**config.mk**
```make
export PLATFORM = asap7
export DESIGN_NAME = seg_digit_scanner
export DESIGN_NICKNAME = d
export VERILOG_FILES = /design/src/rtl/seg_digit_scanner.sv
export SDC_FILE = /design/constraint.sdc
export NUM_CORES = 1
export LEC_CHECK = 0
export BUFFER_PORTS_ARGS = -buffer_cell BUFx4_ASAP7_75t_R
export CAP_MARGIN = 40
export CORE_UTILIZATION = 58
export CORNER = BC
export DETAILED_ROUTE_END_ITERATION = 12
export MAX_ROUTING_LAYER = M5
export PLACE_DENSITY_LB_ADDON = 0.3
export SYNTH_ARGS = -nofsm -noshare
export SYNTH_HDL_FRONTEND = slang
export SYNTH_SLANG_ARGS = --single-unit
export TNS_END_PERCENT = 20
```
**constraint.sdc**
```tcl
# times in ps, capacitances in fF
create_clock -name clk -period 330 [get_ports clk]
set_input_delay 66 -clock clk [delete_from_list [all_inputs] [get_ports clk]]
set_output_delay 66 -clock clk [all_outputs]
set_load 1 [all_outputs]
```
**src/rtl/seg_digit_scanner.sv**
```systemverilog
// seg_digit_scanner: time-multiplexed digit scanner for multi-digit 7-segment
// displays. Lights one digit at a time through one-cold active-low enables,
// presents that digit's nibble to the segment encoder, and inserts an
// all-dark gap between digits to suppress ghosting. Masked-off digits are
// skipped entirely.

module seg_digit_scanner #(
  parameter int NUM_DIGITS   = 4,
  parameter int SEL_W        = $clog2(NUM_DIGITS),
  parameter int PRESCALE     = 100000,
  parameter int BLANK_CYCLES = 2
) (
  input  logic                    clk,
  input  logic                    rst_n,
  input  logic                    en,
  input  logic [NUM_DIGITS-1:0]   digit_en,
  input  logic [4*NUM_DIGITS-1:0] data,
  output logic [NUM_DIGITS-1:0]   an_n,
  output logic [SEL_W-1:0]        digit_idx,
  output logic [3:0]              nibble,
  output logic                    scan_tick,
  output logic                    frame_done
);

  // One counter serves both the lit period and the blank gap.
  localparam int CNT_MAX = (PRESCALE > BLANK_CYCLES) ? PRESCALE : BLANK_CYCLES;
  localparam int CNT_W   = $clog2(CNT_MAX + 1);

  localparam logic [CNT_W-1:0] SHOW_LAST  = CNT_W'(PRESCALE - 1);
  localparam logic [CNT_W-1:0] BLANK_LAST =
    (BLANK_CYCLES > 0) ? CNT_W'(BLANK_CYCLES - 1) : '0;

  typedef enum logic [1:0] {
    IDLE,
    SHOW,
    BLANK
  } state_t;

  state_t           state;
  logic [CNT_W-1:0] counter;
  logic [SEL_W-1:0] first_idx;
  logic [SEL_W-1:0] next_idx;
  logic             active;

  assign active = en && (digit_en != '0);

  // Lowest enabled digit, used when scanning starts from IDLE.
  always_comb begin
    logic [SEL_W-1:0] cand;
    cand      = '0;
    first_idx = '0;
    for (int i = NUM_DIGITS - 1; i >= 0; i--) begin
      cand = SEL_W'(i);
      if (digit_en[cand]) first_idx = cand;
    end
  end

  // Next enabled digit after the current one, wrapping; falls back to itself.
  always_comb begin
    logic [SEL_W-1:0] cand;
    cand     = '0;
    next_idx = digit_idx;
    for (int k = NUM_DIGITS; k >= 1; k--) begin
      cand = SEL_W'((int'(digit_idx) + k) % NUM_DIGITS);
      if (digit_en[cand]) next_idx = cand;
    end
  end

  // Scan FSM: all outputs are registered and change together on digit entry.
  always_ff @(posedge clk) begin
    if (!rst_n) begin
      state      <= IDLE;
      counter    <= '0;
      an_n       <= '1;
      digit_idx  <= '0;
      nibble     <= '0;
      scan_tick  <= 1'b0;
      frame_done <= 1'b0;
    end else begin
      scan_tick  <= 1'b0;
      frame_done <= 1'b0;
      case (state)
        IDLE: begin
          an_n    <= '1;
          counter <= '0;
          if (active) begin
            state     <= SHOW;
            digit_idx <= first_idx;
            nibble    <= data[{first_idx, 2'b00} +: 4];
            an_n      <= ~(NUM_DIGITS'(1) << first_idx);
            scan_tick <= 1'b1;
          end
        end
        SHOW: begin
          if (!active) begin
            state   <= IDLE;
            an_n    <= '1;
            counter <= '0;
          end else if (counter == SHOW_LAST) begin
            counter <= '0;
            if (BLANK_CYCLES > 0) begin
              state <= BLANK;
              an_n  <= '1;
            end else begin
              digit_idx  <= next_idx;
              nibble     <= data[{next_idx, 2'b00} +: 4];
              an_n       <= ~(NUM_DIGITS'(1) << next_idx);
              scan_tick  <= 1'b1;
              frame_done <= (next_idx <= digit_idx);
            end
          end else begin
            counter <= counter + 1'b1;
          end
        end
        BLANK: begin
          if (!active) begin
            state   <= IDLE;
            an_n    <= '1;
            counter <= '0;
          end else if (counter == BLANK_LAST) begin
            state      <= SHOW;
            counter    <= '0;
            digit_idx  <= next_idx;
            nibble     <= data[{next_idx, 2'b00} +: 4];
            an_n       <= ~(NUM_DIGITS'(1) << next_idx);
            scan_tick  <= 1'b1;
            frame_done <= (next_idx <= digit_idx);
          end else begin
            counter <= counter + 1'b1;
          end
        end
        default: begin
          state <= IDLE;
          an_n  <= '1;
        end
      endcase
    end
  end

endmodule

```
==> results by group, run 1 <==
Outcome
  • Outcome: finished clean

Hold path
  • Hold endpoint: an_n[0]$_SDFFE_PN1P_
  • Hold Path Depth: 2
  • Worst min-delay path category: input pin to flop
  • Hold Crit Start: rst_n

Pwr
  • Total Power: 0.000334 W
  • Worst VDD drop: 1.90 mV
  • Pwr dens: 9540 nW/um^2
  • Leakage: 22.9 nW

Die
  • Starting Density: 59.9%
  • Chip width: 9.22 um
  • Die height: 9.22 um
  • Die area: 84.9 um^2
  • Rows: 26
  • I/O pins: 35
  • Core area: 50.4 um^2

Synth
  • Top-area cell type share of the netlist area: 29.9%
  • Async SR Flop Fraction: 0%
  • Cell variety after synth: 32
  • Top_reg_cell synth: DFFHQNx1
  • Yosys reg bits: 31
  • Total number of yosys warnings: 1
  • Syn Area/Cell: 0.119 um^2
  • Top cells by area, synth: DFFHQNx1 (30%), AND3x1 (9.0%), NAND2x1 (6.7%)
  • Synth area leader: DFFHQNx1
  • Syn nets: 276
  • Mapped Area: 30.2 um^2
  • Gate Count Post-Synth: 253
  • Sequential area share after synthesis: 29.9%

Global routing
  • GR Util All Layers: 11.5%
  • Grt ovf: 0
  • Pin count of the biggest net entering global routing: 17
  • Vias in the first global route: 2197
  • Global-route wire length before repair: 998 um

Final layout
  • Diode count: 0
  • Final nets: 305
  • Cell Count, Final, Fillers Out: 335
  • Most common cell after layout, fill and taps aside: BUFx4
  • Area growth, synth to finish: 15.9%
  • Share of cells above drive strength 1: 36.7%
  • Most frequent cells in the layout: BUFx4 (34), AND3x1 (31), DFFHQNx1 (31)
  • Final Instance Area: 35.0 um^2

Timing
  • Fin crit share: 82.6%
  • FMAX: 3670 MHz
  • Fin. Hold Viols: 0
  • Worst Tran Pin Value: 76.7 ps
  • Fin Setup TNS: 0 ps
  • Slew Viols, Final: 0
  • Post-layout min period: 273 ps
  • Final setup margin: 57.5 ps
  • Unrepaired setup endpoints after global routing: false
  • Setup violations, final: 0
  • Slew margin rel.: 76.0%
  • Final Skew: 2.81 ps

Routing
  • Final antenna-violating net count: 0
  • M3 wire len: 280 um
  • Final wirelength: 594 um
  • Wl on M2: 237 um
  • Vias: 2442
  • Vias/cell: 7.29
  • Initial DRT Pass Iterations: 4
  • Drt first-iter violations: 65
  • WL M4: 57 um
  • Remaining DRCs: 0
  • WL/cell: 1.77 um

Worst setup path
  • Crit. End Element: flop
  • Worst r2r dst: counter[16]$_SDFFE_PN0P_
  • CP required: 361 ps
  • Worst-path fanout max: 7
  • R2R Path Start: state[1]$_SDFFE_PN0P_
  • WP data arrival: 304 ps
  • Reg2reg path depth: 6
  • FF-to-FF setup slack: 57 ps
  • Kind of critical path: flop to flop
  • CP Launch Type: flop

Clocking
  • # hold bufs at CTS: 0
  • Maximum clock insertion buffer count: 2
  • TritonCTS clock tree: done
  • CTS root buf: BUFx2
  • Post-CTS sizing: 0
  • Skew-Pair Late Insertion Delay: 38 ps
  • Htree depth: 2
  • Postcts setup bufs: 0
  • Clock Sinks: 31
  • Clock Pin Slew Worst Setup and Hold Paths: 25 ps
  • CTS Buf Count: 5

Placed design
  • Post-DP HPWL: 456 um
  • Placed cell count: 327
  • Port Buffers: 34
  • Placed Instance Area: 34.2 um^2
  • Place WS: 56.6 ps
  • Gpl congestion: 0.605

Flow run
  • # Max-Cap Violations: 0
==> through the flow <==
stage	util [%]	hold WS, ps
floorplan	-	46.0
global placement	67.9	45.5
detailed placement	67.9	45.9
CTS	69.4	42.4
global route	69.4	41.8
finish	69.4	42.9
==> synthesized netlist by cell type, drive strengths merged (3+ instances only) <==
| library cell | instances |
|---|---|
| AND4 | 10 |
| AO32 | 3 |
| NOR2 | 4 |
| DFFHQN | 31 |
| OR2 | 8 |
| AO221 | 5 |
| AND5 | 4 |
| OAI21 | 10 |
| AO21 | 8 |
| AND3 | 32 |
| INV | 21 |
| OA211 | 5 |
| OR4 | 6 |
| OA21 | 18 |
| OR5 | 5 |
| NAND2 | 23 |
| XOR2 | 3 |
| AND2 | 20 |
| OR3 | 13 |
| BUF | 12 |
==> worst max path at each step <==
stage | end | startpoint | cells past startpoint | slack [ps]
after floorplan | counter[16]$_SDFFE_PN0P_ | state[0]$_SDFFE_PN0P_ | 6 | 73
after global placement | counter[16]$_SDFFE_PN0P_ | state[1]$_SDFFE_PN0P_ | 6 | 59
final | counter[16]$_SDFFE_PN0P_ | state[1]$_SDFFE_PN0P_ | 6 | 57
after global routing | counter[16]$_SDFFE_PN0P_ | state[1]$_SDFFE_PN0P_ | 6 | 51
after CTS | counter[16]$_SDFFE_PN0P_ | state[1]$_SDFFE_PN0P_ | 6 | 59
after detailed placement | counter[16]$_SDFFE_PN0P_ | state[1]$_SDFFE_PN0P_ | 6 | 57
==> worst max-delay path: stages (launching register included) <==
cell	delay, ps
DFFHQNx1	60
NOR2x2	24
OR5x1	46
OR5x1	48
OR5x1	40
XOR2x2	26
AND3x2	20
==> per-layer routing <==
metal,vias to the layer above,GRT usage (%),part of all wire (%)
M7,-,-,0
M2,1275,19.9,40
M3,165,17.6,47
M1,980,-,-
M6,0,-,0
M4,22,2.81,9.6
M5,0,2.58,3.0
==> cell type report <==
| cell class | count | area, um^2 |
|---|---|---|
| flip-flops and latches | 31 | 9.04 |
| inverters | 21 | 0.919 |
| clock inverters | 2 | 0.175 |
| fillers | 286 | 15.4 |
| well taps | 52 | 1.52 |
| multi-input cells | 189 | 19.3 |
| repair buffers | 34 | 3.47 |
| clock buffers | 6 | 0.598 |
==> state kept, by name (all words and copies together) (netlist names) <==
| name | cells |
|---|---|
| counter | 17 |
| an_n | 4 |
| nibble | 4 |
| digit_idx | 2 |
| state | 2 |
| frame_done | 1 |
| scan_tick | 1 |
==> report_power, final <==
| group | internal [W] | switching [W] | leakage [nW] |
|---|---|---|---|
| Combinational | 0.0000411 | 0.0000388 | 17.4 |
| Clock | 0.0000452 | 0.0000569 | 0.576 |
| Sequential | 0.000146 | 0.00000533 | 4.94 |
==> cell families after synthesis <==
family,after synthesis,share of synthesized area (%)
AND/OR/NAND/NOR,126,38.6
AO/OA/AOI/OAI,59,23.1
buffers and inverters,33,6.23
flip-flops,31,29.9
XOR/XNOR,4,2.12
Note: power is estimated with default switching activity, not from simulation.
==> run 2: changes to the inputs <==
--- a/config.mk
+++ b/config.mk
@@ -5,9 +5,10 @@
 export SDC_FILE = /design/constraint.sdc
 export NUM_CORES = 1
 export LEC_CHECK = 0
+export ABC_AREA = 1
 export BUFFER_PORTS_ARGS = -buffer_cell BUFx4_ASAP7_75t_R
 export CAP_MARGIN = 40
-export CORE_UTILIZATION = 58
+export CORE_UTILIZATION = 59
 export CORNER = BC
 export DETAILED_ROUTE_END_ITERATION = 12
 export MAX_ROUTING_LAYER = M5
==> constraint.sdc (replaced) <==
# times in ps, capacitances in fF
create_clock -name clk -period 270 [get_ports clk]
set_input_delay 54 -clock clk [delete_from_list [all_inputs] [get_ports clk]]
set_output_delay 54 -clock clk [all_outputs]
set_load 1 [all_outputs]
==> run 2 against run 1 <==
- cell count up 27%
- worst setup slack worse by 41 ps
- synthesized cell count grew 28%
- clock skew is 0.69 ps higher
- count of clock-buffer cells in the layout rose by 1
- worst hold slack worse by 8.0 ps
- non-clock buffer count up 13
- total power up 54%
- critical path depth rose by 5
- cell area up 23%
- die area is 15% higher
- sequential cell count did not move
- largest cell class unchanged
==> results by group, run 2 <==
Outcome
  • Outcome: finished clean

Hold path
  • Worst min-delay path category: input pin to flop
  • Hold Crit Start: rst_n
  • Hold endpoint: counter[15]$_SDFFE_PN0P_
  • Hold Path Depth: 2

Pwr
  • Leakage: 27.3 nW
  • Worst VDD drop: 2.72 mV
  • Pwr dens: 12000 nW/um^2

Synth
  • Synth area leader: DFFHQNx1
  • Simple-Gate Fraction of Synth Area: 42.0%
  • Syn nets: 347
  • Async SR Flop Fraction: 0%
  • Gate Count Post-Synth: 324
  • Top cells by area, synth: DFFHQNx1 (25%), NAND2x1 (9.5%), NOR2x1 (8.8%)
  • Commonest cells in the netlist: INVx1 (51), NAND2x1 (40), NOR2x1 (37), DFFHQNx1 (31), AO21x1 (22)
  • Sequential area share after synthesis: 24.7%
  • Top-area cell type share of the netlist area: 24.7%
  • Total number of yosys warnings: 1
  • Complex-gate fraction of the synthesized area: 22.5%
  • Main combinational cell family by area after synthesis: simple AND/OR/NAND/NOR gates
  • Yosys reg bits: 31
  • Cell variety after synth: 35
  • Top_reg_cell synth: DFFHQNx1
  • Top-count cell post-synth: INVx1
  • Syn Area/Cell: 0.113 um^2
  • Adder-cell share of the synthesized area: 0%
  • Mapped Area: 36.7 um^2
  • Post-synthesis xor/xnor area fraction: 0.915%

Worst setup path
  • Kind of critical path: flop to flop
  • Delay of the slowest critical-path stage: 47 ps
  • Worst-path fanout max: 4
  • Worst r2r dst: counter[9]$_SDFFE_PN0P_
  • CP Cell Sequence: NOR2x1, AND2x2, NAND2x1, NOR2x1, NAND2x1, NOR2x1, NAND2x1, NOR2x1, AND2x2, NAND2x1, AND3x4
  • CP bufs+invs: 0
  • FF-to-FF setup slack: 17 ps
  • WP data arrival: 281 ps
  • CP Launch Type: flop
  • Crit. End Element: flop
  • CP required: 298 ps
  • Slowest-stage cell, CP: DFFHQNx1
  • R2R Path Start: counter[0]$_SDFFE_PN0P_
  • Reg2reg path depth: 11
  • Crit path max-delay family: simple AND/OR/NAND/NOR gates

Die
  • Die height: 9.88 um
  • I/O pins: 35
  • Core area: 59.2 um^2
  • Die area: 97.7 um^2
  • Chip width: 9.88 um
  • Rows: 28
  • Starting Density: 61.9%

Global routing
  • Grt ovf: 0
  • Vias in the first global route: 2548
  • Pin count of the biggest net entering global routing: 15
  • GR Util All Layers: 10.7%
  • Global-route wire length before repair: 1090 um

Routing
  • Final wirelength: 629 um
  • Vias: 2680
  • Wl on M2: 267 um
  • WL/cell: 1.47 um
  • Drt first-iter violations: 51
  • Final antenna-violating net count: 0
  • M3 wire len: 301 um
  • Initial DRT Pass Iterations: 2
  • Remaining DRCs: 0
  • WL M4: 47 um
  • Vias/cell: 6.28

Final layout
  • Most frequent cells in the layout: INVx1 (51), NAND2x1 (40), NOR2x1 (37)
  • Storage element area: 9.04 um^2
  • Largest register FFs: 17
  • Diode count: 0
  • Final nets: 394
  • Area growth, synth to finish: 17.0%
  • Share of cells above drive strength 1: 30.5%
  • Fillers: 324
  • Most flops, register: counter
  • Most common cell after layout, fill and taps aside: INVx1
  • Biggest registers after layout: counter (17), an_n (4), nibble (4)
  • Multi-input combinational cell area: 24.0 um^2
  • Final Instance Area: 42.9 um^2

Flow run
  • # Max-Cap Violations: 0

Timing
  • Final Skew: 3.50 ps
  • Hold Slack: 34.8 ps
  • Fin Setup TNS: 0 ps
  • Fin crit share: 93.8%
  • Post-layout min period: 253 ps
  • Slew Viols, Final: 0
  • Fin. Hold Viols: 0
  • Slew margin rel.: 69.6%
  • Worst Tran Pin Value: 97.3 ps
  • Unrepaired setup endpoints after global routing: false
  • Setup violations, final: 0
  • FMAX: 3950 MHz
  • Final setup margin: 16.6 ps

Clocking
  • Clock Pin Slew Worst Setup and Hold Paths: 22 ps
  • Skew-Pair Late Insertion Delay: 37 ps
  • Clock Sinks: 31
  • CTS Buf Count: 5
  • CTS root buf: BUFx2
  • Postcts setup bufs: 0
  • Htree depth: 2
  • Post-CTS sizing: 0
  • # hold bufs at CTS: 0
  • TritonCTS clock tree: done
  • Maximum clock insertion buffer count: 2

Placed design
  • Placed Instance Area: 42.2 um^2
  • Post-DP HPWL: 529 um
  • Gpl congestion: 0.596
  • Place WS: 9.36 ps
  • Port Buffers: 34
## run 2: cells by family after synthesis
group / after synthesis
and+or+nand+nor: 148
AOI/OAI and AO/OA: 76
DFF: 31
buffers and inverters: 67
xor gates and xnor gates: 2
## run 2: worst max-delay path by stage
stage / from / end / slack [ps] / cells after the start
2_1_floorplan: digit_en[0] / counter[6]$_SDFFE_PN0P_ / 28 / 12
3_3_place_gp: digit_en[2] / nibble[0]$_SDFFE_PN0P_ / 11 / 13
3_5_place_dp: digit_en[2] / nibble[0]$_SDFFE_PN0P_ / 9 / 13
4_1_cts: counter[0]$_SDFFE_PN0P_ / counter[9]$_SDFFE_PN0P_ / 18 / 11
5_1_grt: counter[0]$_SDFFE_PN0P_ / counter[9]$_SDFFE_PN0P_ / 7 / 11
6_report: counter[0]$_SDFFE_PN0P_ / counter[9]$_SDFFE_PN0P_ / 17 / 11
## run 2: layer usage
layer  GRT usage (%)  vias to the layer above  share of wire [%]
M5              1.68                        0                2.1
M3              16.5                      136                 48
M6                 -                        0                  0
M2              19.5                     1385                 42
M1                 -                     1139                  -
M7                 -                        -                  0
M4              2.27                       20                7.5
## run 2: final cells by class
class | instances | share of cell area (%)
well taps | 56 | 3.81
flip-flops and latches | 31 | 21.1
multi-input cells | 226 | 55.9
repair buffers | 47 | 10.9
inverters | 60 | 6.66
clock buffers | 7 | 1.67
## run 2: through the flow
stage / cells / power, W / utilization, %
final: 427 / 0.000514 / 72.5
after global routing: 427 / 0.000530 / 72.5
after CTS: 427 / 0.000515 / 72.5
after detailed placement: 420 / 0.000404 / 71.3
after global placement: 420 / 0.000402 / 71.3
after floorplan: 324 / 0.000358 / -
## run 2: where the power goes
part	leakage, nW	internal (W)	switching [W]
Sequential	4.94	0.000181	0.00000415
Combinational	21.8	0.0000855	0.000126
Clock	0.533	0.0000587	0.0000576
Total	27.3	0.000326	0.000188
==> run 3: changes to the inputs <==
--- a/config.mk
+++ b/config.mk
@@ -12,7 +12,8 @@
 export CORNER = BC
 export DETAILED_ROUTE_END_ITERATION = 12
 export MAX_ROUTING_LAYER = M5
-export PLACE_DENSITY_LB_ADDON = 0.3
+export PLACE_DENSITY = 0.88
+export REMOVE_ABC_BUFFERS = 1
 export SYNTH_ARGS = -nofsm -noshare
 export SYNTH_HDL_FRONTEND = slang
 export SYNTH_SLANG_ARGS = --single-unit
==> run 3 against run 2 <==
- cell count stayed put
- die area stayed put
- sequential power hardly changed
- via count is 0.30% higher
- register-to-register slack better by 2 ps
- worst setup slack better by 2.4 ps
- clock skew is 0.42 ps lower
- cell area hardly changed
- largest cell class unchanged
- largest power group unchanged
==> results by group, run 3 (synthesis gave the netlist of run 2 again) <==
Outcome
  • Outcome: finished clean

Worst setup path
  • CP Launch Type: flop
  • WP data arrival: 281 ps
  • FF-to-FF setup slack: 19 ps
  • Worst-path fanout max: 4
  • CP required: 300 ps
  • Crit. End Element: flop
  • Reg2reg path depth: 11
  • Kind of critical path: flop to flop
  • R2R Path Start: counter[0]$_SDFFE_PN0P_
  • Worst r2r dst: counter[9]$_SDFFE_PN0P_

Pwr
  • Leakage: 27.3 nW
  • Total Power: 0.000520 W
  • Worst VDD drop: 2.77 mV
  • Pwr dens: 12100 nW/um^2

Die
  • Die height: 9.88 um
  • I/O pins: 35
  • Die area: 97.7 um^2
  • Rows: 28
  • Starting Density: 61.9%
  • Chip width: 9.88 um
  • Core area: 59.2 um^2

Timing
  • Unrepaired setup endpoints after global routing: false
  • Setup violations, final: 0
  • Final Skew: 3.08 ps
  • Slew Viols, Final: 0
  • Worst Tran Pin Value: 96.5 ps
  • Slew margin rel.: 69.8%
  • Fin Setup TNS: 0 ps
  • Fin crit share: 92.9%
  • Post-layout min period: 251 ps
  • FMAX: 3980 MHz
  • Fin. Hold Viols: 0
  • Final setup margin: 19.0 ps

Routing
  • Drt first-iter violations: 62
  • WL/cell: 1.50 um
  • Initial DRT Pass Iterations: 3
  • Final antenna-violating net count: 0
  • Final wirelength: 642 um
  • Remaining DRCs: 0
  • Vias: 2688
  • Vias/cell: 6.30

Hold path
  • Worst min-delay path category: input pin to flop
  • Hold Crit Start: rst_n
  • Hold endpoint: counter[15]$_SDFFE_PN0P_
  • Hold Path Depth: 2

Final layout
  • Most frequent cells in the layout: INVx1 (51), NAND2x1 (40), NOR2x1 (37)
  • Area growth, synth to finish: 16.9%
  • Most flops, register: counter
  • Final nets: 393
  • Share of cells above drive strength 1: 30.5%
  • Diode count: 0
  • Largest register FFs: 17
  • Most common cell after layout, fill and taps aside: INVx1
  • Cell Count, Final, Fillers Out: 427
  • Biggest registers after layout: counter (17), an_n (4), nibble (4)

Global routing
  • Vias in the first global route: 2590
  • Pin count of the biggest net entering global routing: 15
  • GR Util All Layers: 10.9%
  • Grt ovf: 0
  • Global-route wire length before repair: 1090 um

Clocking
  • Skew-Pair Late Insertion Delay: 38 ps
  • Post-CTS sizing: 0
  • TritonCTS clock tree: done
  • # hold bufs at CTS: 0
  • Clock Pin Slew Worst Setup and Hold Paths: 23 ps
  • Clock Sinks: 31
  • Htree depth: 2
  • Maximum clock insertion buffer count: 2
  • CTS Buf Count: 5
  • CTS root buf: BUFx2
  • Postcts setup bufs: 0

Flow run
  • # Max-Cap Violations: 0

Placed design
  • Post-DP HPWL: 520 um
  • Port Buffers: 34
  • Gpl congestion: 0.599
  • Place WS: 4.64 ps
  • Placed cell count: 419
[run 3: cell types whose count changed in the layout (fill, tap and decap cells not counted)]
| cell | delta |
|---|---|
| BUFx3 | -1 |
| INVx3 | +1 |
[run 3: area by class of cell]
type | count | area [um^2]
clock buffer | 7 | 0.714
clock inverter | 1 | 0.0729
fill | 311 | 16.3
inverter | 60 | 2.86
multi-input combinational | 226 | 24.0
sequential | 31 | 9.04
tap | 56 | 1.63
timing repair buffer | 46 | 4.58
[run 3: per-layer routing]
metal | wire length (um) | global-route usage, %
M7 | 0 | -
M4 | 48 | 1.78
M2 | 263 | 19.9
M5 | 19 | 2.41
M6 | 0 | -
M3 | 311 | 16.6
[run 3: per-stage QoR]
stage	area (um^2)	hold slack [ps]	utilization [%]
global route	42.9	31.9	72.4
finish	42.9	33.2	72.4
CTS	42.9	33.4	72.4
detailed placement	42.1	45.8	71.1
global placement	42.1	46.2	71.1
floorplan	35.9	44.3	-
[run 3: critical path: stages (launching register included)]
cell	delay (ps)
DFFHQNx1	48
NOR2x1	16
AND2x2	21
NAND2x1	11
NOR2x1	14
NAND2x1	20
NOR2x1	16
NAND2x1	22
NOR2x1	18
AND2x2	22
NAND2x1	12
AND3x4	21
[run 3: worst max path at each step]
stage,from,to,slack (ps),depth (start not counted)
3_3_place_gp,digit_en[3],counter[4]$_SDFFE_PN0P_,8,12
6_report,counter[0]$_SDFFE_PN0P_,counter[9]$_SDFFE_PN0P_,19,11
3_5_place_dp,digit_en[3],counter[2]$_SDFFE_PN0P_,5,12
4_1_cts,counter[0]$_SDFFE_PN0P_,counter[9]$_SDFFE_PN0P_,20,11
2_1_floorplan,digit_idx[0]$_SDFFE_PN0P_,nibble[0]$_SDFFE_PN0P_,-0.6,11
5_1_grt,counter[0]$_SDFFE_PN0P_,counter[9]$_SDFFE_PN0P_,9,11
[run 3: power breakdown]
part | internal [W] | leakage (nW) | switching [W] | total, W
clock | 0.0000606 | 0.582 | 0.0000625 | 0.000123
combinational | 0.0000851 | 21.8 | 0.000126 | 0.000211
sequential | 0.000181 | 4.94 | 0.00000411 | 0.000185
total | 0.000327 | 27.3 | 0.000193 | 0.000520
